<file path="src/rtl/imem_pkg.sv">
// Shared constants and state encoding for the instruction memory block.
package imem_pkg;

  localparam int unsigned DEFAULT_DEPTH = 64;
  localparam logic [31:0] DEFAULT_NOP   = 32'h0000_0013;

  typedef enum logic {
    ST_LOAD = 1'b0,
    ST_RUN  = 1'b1
  } state_e;

endpackage

</file>
<file path="src/rtl/imem_ram.sv">
// Instruction storage: DEPTH x 32, one synchronous write port, one synchronous read port.
module imem_ram #(
  parameter int unsigned DEPTH = 64,
  parameter int unsigned AW    = $clog2(DEPTH)
) (
  input  logic          clk,
  input  logic          we,
  input  logic [AW-1:0] waddr,
  input  logic [31:0]   wdata,
  input  logic          re,
  input  logic [AW-1:0] raddr,
  output logic [31:0]   rdata
);

  localparam int unsigned IW = (DEPTH > 1) ? $clog2(DEPTH) : 1;

  logic [31:0] mem [DEPTH];
  logic [31:0] rdata_q;

  // Index may be wider than needed; callers only enable accesses below DEPTH.
  always_ff @(posedge clk) begin
    if (we) mem[waddr[IW-1:0]] <= wdata;
    if (re) rdata_q <= mem[raddr[IW-1:0]];
  end

  assign rdata = rdata_q;

endmodule

</file>
<file path="src/rtl/imem_prog.sv">
// Programmable instruction memory: LOAD/RUN state machine, load handshake and fetch port.
module imem_prog
  import imem_pkg::*;
#(
  parameter int unsigned DEPTH     = DEFAULT_DEPTH,
  parameter int unsigned AW        = $clog2(DEPTH),
  parameter logic [31:0] NOP_INSTR = DEFAULT_NOP
) (
  input  logic          clk,
  input  logic          rst,
  input  logic          req_valid,
  input  logic [31:0]   a,
  input  logic          stall,
  input  logic          flush,
  output logic [31:0]   rd,
  output logic          rd_valid,
  output logic          misalign,
  output logic          oob,
  input  logic          prog_valid,
  output logic          prog_ready,
  input  logic [AW-1:0] prog_addr,
  input  logic [31:0]   prog_data,
  input  logic          prog_last,
  input  logic          reload,
  output logic          loading,
  output logic          prog_err
);

  state_e      state_q, state_d;
  logic        rd_valid_q, rd_valid_d;
  logic        misalign_q, misalign_d;
  logic        oob_q, oob_d;
  logic        prog_err_q, prog_err_d;
  logic        beat_acc, beat_in_range, f_mis, f_oob, fetch_fire;
  logic        ram_we, ram_re;
  logic [31:0] ram_rdata;

  always_comb begin
    beat_acc      = prog_valid && (state_q == ST_LOAD);
    beat_in_range = 32'(prog_addr) < DEPTH;
    ram_we        = beat_acc && beat_in_range && !rst;
    f_mis         = a[1:0] != 2'b00;
    f_oob         = {2'b00, a[31:2]} >= DEPTH;
    fetch_fire    = (state_q == ST_RUN) && !reload && !flush && !stall && req_valid;
    ram_re        = fetch_fire && !f_mis && !f_oob;

    state_d    = state_q;
    rd_valid_d = rd_valid_q;
    misalign_d = misalign_q;
    oob_d      = oob_q;
    prog_err_d = prog_err_q;

    case (state_q)
      ST_LOAD: begin
        rd_valid_d = 1'b0;
        misalign_d = 1'b0;
        oob_d      = 1'b0;
        if (beat_acc) begin
          if (!beat_in_range) prog_err_d = 1'b1;
          if (prog_last)      state_d    = ST_RUN;
        end
      end
      ST_RUN: begin
        if (reload) begin
          state_d    = ST_LOAD;
          prog_err_d = 1'b0;
          rd_valid_d = 1'b0;
          misalign_d = 1'b0;
          oob_d      = 1'b0;
        end else if (flush) begin
          rd_valid_d = 1'b0;
          misalign_d = 1'b0;
          oob_d      = 1'b0;
        end else if (!stall) begin
          rd_valid_d = req_valid && !f_mis && !f_oob;
          misalign_d = req_valid && f_mis;
          oob_d      = req_valid && f_oob;
        end
      end
      default: state_d = ST_LOAD;
    endcase
  end

  always_ff @(posedge clk or posedge rst) begin
    if (rst) begin
      state_q    <= ST_LOAD;
      rd_valid_q <= 1'b0;
      misalign_q <= 1'b0;
      oob_q      <= 1'b0;
      prog_err_q <= 1'b0;
    end else begin
      state_q    <= state_d;
      rd_valid_q <= rd_valid_d;
      misalign_q <= misalign_d;
      oob_q      <= oob_d;
      prog_err_q <= prog_err_d;
    end
  end

  imem_ram #(
    .DEPTH(DEPTH),
    .AW   (AW)
  ) u_ram (
    .clk  (clk),
    .we   (ram_we),
    .waddr(prog_addr),
    .wdata(prog_data),
    .re   (ram_re),
    .raddr(a[AW+1:2]),
    .rdata(ram_rdata)
  );

  // The RAM read register holds during stall, so rd only needs a NOP select
  // driven by the registered valid bit.
  assign rd         = rd_valid_q ? ram_rdata : NOP_INSTR;
  assign rd_valid   = rd_valid_q;
  assign misalign   = misalign_q;
  assign oob        = oob_q;
  assign prog_err   = prog_err_q;
  assign prog_ready = (state_q == ST_LOAD);
  assign loading    = (state_q == ST_LOAD);

endmodule

</file>
<file path="config.mk">
export PLATFORM = asap7
export DESIGN_NAME = imem_prog
export DESIGN_NICKNAME = d
export VERILOG_FILES = /design/src/rtl/imem_pkg.sv /design/src/rtl/imem_ram.sv /design/src/rtl/imem_prog.sv
export SDC_FILE = /design/constraint.sdc
export NUM_CORES = 2
export LEC_CHECK = 0
export BUFFER_PORTS_ARGS = -buffer_cell BUFx2_ASAP7_75t_R
export CORE_UTILIZATION = 59
export CORNER = TC
export DETAILED_ROUTE_END_ITERATION = 10
export GPL_ROUTABILITY_DRIVEN = 0
export PLACE_DENSITY = 0.81
export SKIP_LAST_GASP = 1
export SYNTH_ARGS = -nofsm -noshare
export SYNTH_HDL_FRONTEND = slang
export SYNTH_SLANG_ARGS = --single-unit
</file>
<file path="constraint.sdc">
# times in ps, capacitances in fF
create_clock -name clk -period 600 [get_ports clk]
set_clock_uncertainty 10 [all_clocks]
set_input_delay 90 -clock clk [delete_from_list [all_inputs] [get_ports clk]]
set_output_delay 90 -clock clk [all_outputs]
set_load 1 [all_outputs]
</file>
<file path="asap7_excerpts/config.mk">
# Some lines of asap7/config.mk
# The design's config.mk overrides what is set with ?=.
export DONT_USE_CELLS          = *x1p*_ASAP7* *xp*_ASAP7*
export DONT_USE_CELLS          += SDF* ICG*
export IO_PLACER_H             ?= M4
export IO_PLACER_V             ?= M5
export PLACE_DENSITY ?= 0.60
export MIN_ROUTING_LAYER       ?= M2
export MIN_CLK_ROUTING_LAYER   ?= M4
export MAX_ROUTING_LAYER       ?= M7
</file>
<file path="asap7_excerpts/tech.lef">
# Some lines of asap7/lef/asap7_tech_1x_201209.lef
LAYER M1
  TYPE ROUTING ;
  DIRECTION VERTICAL ;
  PITCH 0.036 ;
  WIDTH 0.018 ;
END M1
LAYER M2
  TYPE ROUTING ;
  DIRECTION HORIZONTAL ;
  WIDTH 0.018 ;
  PITCH 0.045 0.036 ;
END M2
LAYER M3
  TYPE ROUTING ;
  DIRECTION VERTICAL ;
  PITCH 0.036 ;
  WIDTH 0.018 ;
END M3
LAYER M4
  TYPE ROUTING ;
  DIRECTION HORIZONTAL ;
  PITCH 0.048 ;
  WIDTH 0.024 ;
END M4
LAYER M5
  TYPE ROUTING ;
  DIRECTION VERTICAL ;
  PITCH 0.048 ;
  WIDTH 0.024 ;
END M5
LAYER M6
  TYPE ROUTING ;
  DIRECTION HORIZONTAL ;
  PITCH 0.064 ;
  WIDTH 0.032 ;
END M6
LAYER M7
  TYPE ROUTING ;
  DIRECTION VERTICAL ;
  PITCH 0.064 ;
  WIDTH 0.032 ;
  TYPE ROUTING ;
  DIRECTION VERTICAL ;
END M7
# Some lines of asap7/lef/asap7sc7p5t_28_R_1x_220121a.lef
SITE asap7sc7p5t
  CLASS CORE ;
  SIZE 0.054 BY 0.270 ;
END asap7sc7p5t
</file>
<file path="asap7_excerpts/setRC.tcl">
# Some lines of asap7/setRC.tcl
# kohm/um and fF/um, for estimates until the routed wires are extracted.
set_layer_rc -layer M2 -resistance 4.62311E-02 -capacitance 1.84542E-01
set_layer_rc -layer M3 -resistance 3.63251E-02 -capacitance 1.53955E-01
set_layer_rc -layer M4 -resistance 2.03083E-02 -capacitance 1.89434E-01
set_layer_rc -layer M5 -resistance 1.93005E-02 -capacitance 1.71593E-01
set_layer_rc -layer M6 -resistance 1.18619E-02 -capacitance 1.76146E-01
set_layer_rc -layer M7 -resistance 1.25311E-02 -capacitance 1.47030E-01
set_wire_rc -signal -resistance 3.23151E-02 -capacitance 1.73323E-01
set_wire_rc -clock -resistance 5.13971E-02 -capacitance 1.44549E-01
</file>
<file path="asap7_excerpts/cells.lib">
/* Excerpt of the cell library that the flow read, with its values unchanged. Cells: for some kinds
   of gate, the type with the most instances after synthesis. It also covers part of the worst setup
   path after layout. Some of that path's arcs have their delay table, with only the index points
   near the path's slews and loads. Where several tables fit an arc's edges, the slowest sets its
   delay; tables that set no delay on this path are left out. All files have the units and
   conditions of the first. Everything else is left out. */
/* asap7/lib/NLDM/asap7sc7p5t_AO_RVT_TT_nldm_211120.lib.gz */
library (asap7sc7p5t_AO_RVT_TT_nldm_211120) {
  delay_model : table_lookup;
  capacitive_load_unit (1,ff);
  leakage_power_unit : "1pW";
  time_unit : "1ps";
  voltage_unit : "1V";
  nom_temperature : 25;
  nom_voltage : 0.7;
  operating_conditions (PVT_0P7V_25C) {
    process : 1;
    temperature : 25;
    voltage : 0.7;
  }
  cell (AO21x1_ASAP7_75t_R) {
    area : 0.08748;
    leakage_power () {
      value : 121.333;
    }
    pin (Y) {
      direction : output;
      function : "(A1 * A2) + (B)";
    }
    pin (A1) {
      direction : input;
      capacitance : 0.556025;
    }
    pin (A2) {
      direction : input;
      capacitance : 0.57002;
    }
    pin (B) {
      direction : input;
      capacitance : 0.570737;
    }
  }
}
/* asap7/lib/NLDM/asap7sc7p5t_INVBUF_RVT_TT_nldm_220122.lib.gz */
library (asap7sc7p5t_INVBUF_RVT_TT_nldm_211120) {
  lu_table_template (delay_template_7x7_x1) {
    variable_1 : input_net_transition;
    variable_2 : total_output_net_capacitance;
  }
  cell (BUFx10_ASAP7_75t_R) {
    area : 0.20412;
    pin (Y) {
      direction : output;
      function : "A";
      timing () {
        related_pin : "A";
        timing_sense : positive_unate;
        timing_type : combinational;
        cell_fall (delay_template_7x7_x1) {
          index_1 ("80, 160, 320");
          index_2 ("46.08, 92.16, 184.32");
          values ( \
            "61.8474, 77.7196, 108.656", \
            "77.7016, 93.6286, 124.613", \
            "99.3516, 115.726, 146.59" \
          );
        }
      }
    }
    pin (A) {
      direction : input;
      capacitance : 1.20694;
    }
  }
  cell (BUFx8_ASAP7_75t_R) {
    area : 0.17496;
    pin (Y) {
      direction : output;
      function : "A";
      timing () {
        related_pin : "A";
        timing_sense : positive_unate;
        timing_type : combinational;
        cell_rise (delay_template_7x7_x1) {
          index_1 ("5, 10");
          index_2 ("46.08, 92.16, 184.32");
          values ( \
            "45.3429, 69.0155, 116.025", \
            "47.0148, 70.6941, 117.718" \
          );
        }
      }
    }
    pin (A) {
      direction : input;
      capacitance : 0.852045;
    }
  }
  cell (INVx8_ASAP7_75t_R) {
    area : 0.1458;
    pin (Y) {
      direction : output;
      function : "!A";
      timing () {
        related_pin : "A";
        timing_sense : negative_unate;
        timing_type : combinational;
        cell_fall (delay_template_7x7_x1) {
          index_1 ("160, 320");
          index_2 ("23.04, 46.08");
          values ( \
            "43.8776, 63.523", \
            "58.0677, 84.9283" \
          );
        }
      }
    }
    pin (A) {
      direction : input;
      capacitance : 4.61057;
    }
  }
}
/* asap7/lib/NLDM/asap7sc7p5t_OA_RVT_TT_nldm_211120.lib.gz */
library (asap7sc7p5t_OA_RVT_TT_nldm_211120) {
  lu_table_template (delay_template_7x7_x1) {
    variable_1 : input_net_transition;
    variable_2 : total_output_net_capacitance;
  }
  cell (OA211x2_ASAP7_75t_R) {
    area : 0.11664;
    pin (Y) {
      direction : output;
      function : "(A1 * B * C) + (A2 * B * C)";
      timing () {
        related_pin : "C";
        timing_sense : positive_unate;
        timing_type : combinational;
        when : "(A1 * A2 * B)";
        cell_fall (delay_template_7x7_x1) {
          index_1 ("10, 20, 40, 80, 160, 320");
          index_2 ("1.44, 2.88, 5.76");
          values ( \
            "38.6479, 42.7264, 49.1665", \
            "42.104, 46.1781, 52.5883", \
            "49.774, 53.8421, 60.2916", \
            "64.0913, 68.2256, 74.6866", \
            "86.499, 91.0953, 98.195", \
            "118.42, 123.889, 131.769" \
          );
        }
      }
    }
    pin (A1) {
      direction : input;
      capacitance : 0.488092;
    }
    pin (A2) {
      direction : input;
      capacitance : 0.516908;
    }
    pin (B) {
      direction : input;
      capacitance : 0.393812;
    }
    pin (C) {
      direction : input;
      capacitance : 0.404454;
    }
  }
  cell (OA21x2_ASAP7_75t_R) {
    area : 0.10206;
    pin (Y) {
      direction : output;
      function : "(A1 * B) + (A2 * B)";
      timing () {
        related_pin : "A1";
        timing_sense : positive_unate;
        timing_type : combinational;
        cell_fall (delay_template_7x7_x1) {
          index_1 ("10, 20, 40");
          index_2 ("1.44, 2.88");
          values ( \
            "25.1168, 28.5936", \
            "27.6404, 31.1131", \
            "32.2388, 35.7356" \
          );
        }
      }
    }
    pin (A1) {
      direction : input;
      capacitance : 0.554684;
    }
    pin (A2) {
      direction : input;
      capacitance : 0.584891;
    }
    pin (B) {
      direction : input;
      capacitance : 0.572654;
    }
  }
}
/* asap7/lib/NLDM/asap7sc7p5t_SEQ_RVT_TT_nldm_220123.lib */
library (asap7sc7p5t_SEQ_RVT_TT_nldm_220123) {
  cell (DFFHQNx1_ASAP7_75t_R) {
    area : 0.2916;
    leakage_power () {
      value : 229.737;
    }
    pin (QN) {
      direction : output;
      function : "IQN";
    }
    pin (CLK) {
      direction : input;
      capacitance : 0.474736;
    }
    pin (D) {
      direction : input;
      capacitance : 0.558822;
    }
    ff (IQN,IQNN) {
      clocked_on : "CLK";
      next_state : "!D";
    }
  }
}
/* asap7/lib/NLDM/asap7sc7p5t_SIMPLE_RVT_TT_nldm_211120.lib.gz */
library (asap7sc7p5t_SIMPLE_RVT_TT_nldm_211120) {
  lu_table_template (delay_template_7x7_x1) {
    variable_1 : input_net_transition;
    variable_2 : total_output_net_capacitance;
  }
  cell (NAND2x1_ASAP7_75t_R) {
    area : 0.08748;
    leakage_power () {
      value : 91.2355;
    }
    pin (Y) {
      direction : output;
      function : "(!A) + (!B)";
    }
    pin (A) {
      direction : input;
      capacitance : 0.990183;
    }
    pin (B) {
      direction : input;
      capacitance : 0.990331;
    }
  }
  cell (NOR2x1_ASAP7_75t_R) {
    area : 0.08748;
    leakage_power () {
      value : 82.0628;
    }
    pin (Y) {
      direction : output;
      function : "(!A * !B)";
    }
    pin (A) {
      direction : input;
      capacitance : 1.00136;
    }
    pin (B) {
      direction : input;
      capacitance : 1.01718;
    }
  }
  cell (OR3x1_ASAP7_75t_R) {
    area : 0.08748;
    pin (Y) {
      direction : output;
      function : "(A) + (B) + (C)";
      timing () {
        related_pin : "B";
        timing_sense : positive_unate;
        timing_type : combinational;
        cell_fall (delay_template_7x7_x1) {
          index_1 ("10, 20");
          index_2 ("0.72, 1.44");
          values ( \
            "28.5706, 32.1562", \
            "30.9661, 34.5532" \
          );
        }
      }
    }
    pin (A) {
      direction : input;
      capacitance : 0.591509;
    }
    pin (B) {
      direction : input;
      capacitance : 0.553062;
    }
    pin (C) {
      direction : input;
      capacitance : 0.553348;
    }
  }
}
</file>
Use of the excerpt's cells after synthesis
Cells by type: AO21x1 (number 2184, area 191.056 um2); NOR2x1 (number 2133, area 186.595 um2); DFFHQNx1 (number 2080, area 606.528 um2); NAND2x1 (number 977, area 85.468 um2); OA211x2 (number 895, area 104.393 um2); OR3x1 (number 155, area 13.559 um2); OA21x2 (number 48, area 4.899 um2); types not in the excerpt (32) (number 2455, area 186.843 um2); all cells (number 10927, area 1379.341 um2).

Cell delays on the worst setup path of the routed design
With extracted wires. A load is pins plus wire; the timer also models wire resistance, so a delay can differ from the table's value at that load.

Path type: input-to-reg. Arrival at the input port: 90.0 ps.

Arc by arc: BUFx8 (timing arc A->Y, edge in and out rise->rise, input wire delay 0.0 ps, input transition 0.1 ps, output load 55.58 fF, arc delay 27.3 ps, output arrival 117.4 ps); INVx8 (timing arc A->Y, edge in and out rise->fall, input wire delay 76.5 ps, input transition 245.0 ps, output load 45.44 fF, arc delay 68.0 ps, output arrival 261.9 ps); BUFx10 (timing arc A->Y, edge in and out fall->fall, input wire delay 13.3 ps, input transition 112.1 ps, output load 72.30 fF, arc delay 57.0 ps, output arrival 332.2 ps); OA211x2 (timing arc C->Y, edge in and out fall->fall, input wire delay 56.8 ps, input transition 183.3 ps, output load 0.84 fF, arc delay 89.2 ps, output arrival 478.1 ps); OA21x2 (timing arc A1->Y, edge in and out fall->fall, input wire delay 0.1 ps, input transition 18.8 ps, output load 0.64 fF, arc delay 25.4 ps, output arrival 503.6 ps); OR3x1 (timing arc B->Y, edge in and out fall->fall, input wire delay 0.0 ps, input transition 11.0 ps, output load 0.52 fF, arc delay 27.8 ps, output arrival 531.4 ps); OA211x2 (timing arc C->Y, edge in and out fall->fall, input wire delay 0.0 ps, input transition 12.1 ps, output load 1.43 fF, arc delay 39.3 ps, output arrival 570.7 ps); OR3x1 (timing arc B->Y, edge in and out fall->fall, input wire delay 0.2 ps, input transition 16.3 ps, output load 0.61 fF, arc delay 29.5 ps, output arrival 600.4 ps); OA211x2 (timing arc C->Y, edge in and out fall->fall, input wire delay 0.0 ps, input transition 14.6 ps, output load 0.68 fF, arc delay 38.1 ps, output arrival 638.6 ps).

Data arrival time: 638.6 ps. Data required time: 688.8 ps. Path slack: 50.2 ps.

==> summary.txt <==
PD cells: 7330 mW/mm^2
Layout cell share with drive strength beyond 1: 17.8%
Mean Syn Cell Area: 0.126 um^2
Total wire length: 33.7 mm
Worst-path cell chain: BUFx8 -> INVx8 -> BUFx10 -> OA211x2 -> OA21x2 -> OR3x1 -> OA211x2 -> OR3x1 -> OA211x2
Vias in the first global route: 83,362
Total number of yosys warnings: 1
Clock Latency Late Sink: 116 ps
RSZ-0062 raised after global routing: no
CTS Buffer Depth: 3
Worst Path Required: 689 ps
Leakage: 1240 nW
Commonest cells after routing, fill and taps aside: AO21x1, NOR2x1, DFFHQNx1, NAND2x1, OA211x2
Chip height: 50.4 um
Total CTS buffers: 105
Commonest non-fill, non-tap cell in the layout: AO21x1
Via density: 8.69
Clk sink count: 2,084
Endpoint class of the critical path: register
Die Footprint: 0.00254 mm^2
Layout Utilization: 61.0%
Period utilisation layout: 91.6%
Largest family of logic cells by synthesized area: compound AO/OA/AOI/OAI gates
Max frequency: 1820 MHz
CTS tree: done
DR DRC count: 0
Post-DP HPWL: 20.1 mm
Crit path kind: in2reg
Crit path largest cell delay: 89 ps
Post-synthesis adder-cell area fraction: 0%
Ports: 116
ANT nets after route: 0
Xor/xnor share of the synthesized area: 0%
Gr ovfl total: 0
# diodes: 0
Port bufs: 114
Max Cap Viol: 0
Sequential element share of the synthesized area: 44.1%
PnR Total Power: 0.0104 W
# setup viols final: 0
Compound-cell area share of the yosys netlist: 24.5%
Worst Path Max Fanout: 77
Setup TNS Final: 0 ps
Area Growth Syn to Fin: 2.57%
Reg2reg setup slack: 126 ps
Initial drt markers: 3,001
Cell row count: 178
Slew HR: 12.0%
WP buf/inv: 3
Post-synthesis simple-gate area fraction: 23.1%
Fin nets: 10,480
First-pass GRT wire length: 49.0 mm
Critical path's most frequent cell: OA211x2
GRT Util Overall: 15.4%
Largest net degree at the start of global routing: 110
Worst path top cell family by delay: compound AO/OA/AOI/OAI gates
Min-delay worst type: in2reg
Data arrival, critical path: 639 ps
CP startpoint kind: primary input
DR WL/cell: 3.08 um
Slowest cell on the critical path: OA211x2
DRT Pass-1 Iters: 5
Worst VDD drop: 5790 uV
Final hold vios: 0
Die W: 50.4 um
Root Buffer: BUFx16f
Synthesized area: 0.00138 mm^2
Yosys reg bits: 2,084
Status: finished clean
Clock transition at path regs: 17 ps
Initial core utilization: 59.5%
H-tree lvl count: 3
Routed via count: 95,040
Max-slew violation count: 0
Tmin final: 550 ps
Worst slew pin tran: 282 ps
Synth Instances: 10,927
CORE AREA: 0.00232 mm^2
Post-synthesis cell type count: 39
==> state kept, by name, summed over array words and instances (netlist names) <==
name         flops
misalign         1
oob              1
rd_valid         1
state_q          1
u_ram.mem     2048
u_ram.rdata     32
==> cell usage after synthesis <==
cell type / instances / area share, %
BUFx4f: 18 / 0.15
DFFASRHQNx1: 4 / 0.11
OA33x2: 42 / 0.44
BUFx12f: 4 / 0.076
BUFx5: 4 / 0.034
BUFx2: 929 / 4.9
OR3x1: 155 / 0.98
OR5x1: 6 / 0.051
AO32x1: 18 / 0.15
DFFHQNx1: 2080 / 44
OR4x1: 112 / 0.83
OAI21x1: 38 / 0.32
NAND2x1: 977 / 6.2
AO33x2: 52 / 0.55
AO22x1: 8 / 0.076
TIELOx1: 1 / 0.0032
AOI211x1: 39 / 0.49
AND3x1: 18 / 0.11
AND2x4: 1 / 0.011
NOR2x1: 2133 / 14
OA21x2: 48 / 0.36
AO22x2: 1 / 0.011
AOI21x1: 24 / 0.20
AND2x2: 114 / 0.72
BUFx6f: 13 / 0.14
BUFx3: 75 / 0.48
AOI22x1: 1 / 0.011
AND4x1: 1 / 0.0074
INVx3: 2 / 0.011
AO21x1: 2184 / 14
TIEHIx1: 1 / 0.0032
AO221x1: 37 / 0.39
AO222x2: 1 / 0.013
NOR2x2: 1 / 0.011
OAI22x1: 9 / 0.095
OA211x2: 895 / 7.6
OR2x2: 105 / 0.67
INVx2: 1 / 0.0042
INVx1: 775 / 2.5
==> layout make-up <==
cell class | count | area [um^2]
multi-input combinational | 7020 | 657
clock inverter | 30 | 4.11
tap | 446 | 13.0
sequential | 2084 | 608
clock buffer | 161 | 55.0
timing repair buffer | 408 | 42.8
fill | 10893 | 905
inverter | 778 | 34.3
tie | 5 | 0.219
==> worst paths after layout <==
| path | depth (start not counted) | to | start |
|---|---|---|---|
| max | 9 | u_ram.rdata[17]$_DFFE_PP_ | a[3] |
| max in group asynchronous | 5 | state_q$_DFF_PP0_ | rst |
| min | 4 | rd_valid$_DFFE_PP0P_ | flush |
| min in group asynchronous | 5 | rd_valid$_DFFE_PP0P_ | rst |
| min reg2reg | 2 | u_ram.mem[39][5]$_DFFE_PP_ | u_ram.mem[39][5]$_DFFE_PP_ |
| max reg2reg | 6 | u_ram.rdata[9]$_DFFE_PP_ | state_q$_DFF_PP0_ |
==> layer usage <==
layer  global-route usage (%)  share of wire, %  vias up  wire length, um
M7                          0            0.0089        -                3
M6                     0.0144             0.056        3               19
M5                       2.53               2.7       14              893
M4                       4.01                16      593             5460
M3                       31.8                48     7725            16300
M2                       36.5                33    51558            11000
M1                          -                 -    35147                -
==> worst min-delay path, delay by kind of cell <==
family        cells  cell delay [ps]
buf+inv           1               13
simple gates      3               53
==> per-stage QoR <==
step / hold WS, ps / std cells / setup slack [ps] / instance area (um^2)
after floorplan: 55.8 / 10930 / 222 / 1380
after global placement: 60.6 / 10720 / 5.78 / 1350
after detailed placement: 60.6 / 10720 / 2.78 / 1350
after CTS: 3.66 / 10927 / 114 / 1410
after global routing: 15.5 / 10932 / 53.1 / 1410
final: 19.7 / 10932 / 50.2 / 1410
==> cell families (layout without fill, tap and decap cells) <==
| logic type | after synthesis | count (layout) |
|---|---|---|
| AOI/OAI and AO/OA | 3397 | 3397 |
| buffers and inverters | 1821 | 1377 |
| DFF | 2084 | 2084 |
| other | 2 | 5 |
| and+or+nand+nor | 3623 | 3623 |
==> what timing repair did <==
item,CTS,global route
hold buffers,16,1
endpoints found under the setup margin,0,0
setup buffers,0,0
endpoints found under the hold margin,10,2
resized for setup,0,0
==> report_power, final <==
part           switching, W  internal [W]  leakage [nW]
clock network       0.00147       0.00206          91.7
registers          0.000374       0.00490           455
logic              0.000687      0.000884           692
total               0.00253       0.00784          1240
Power figures use the tool's default switching activity.
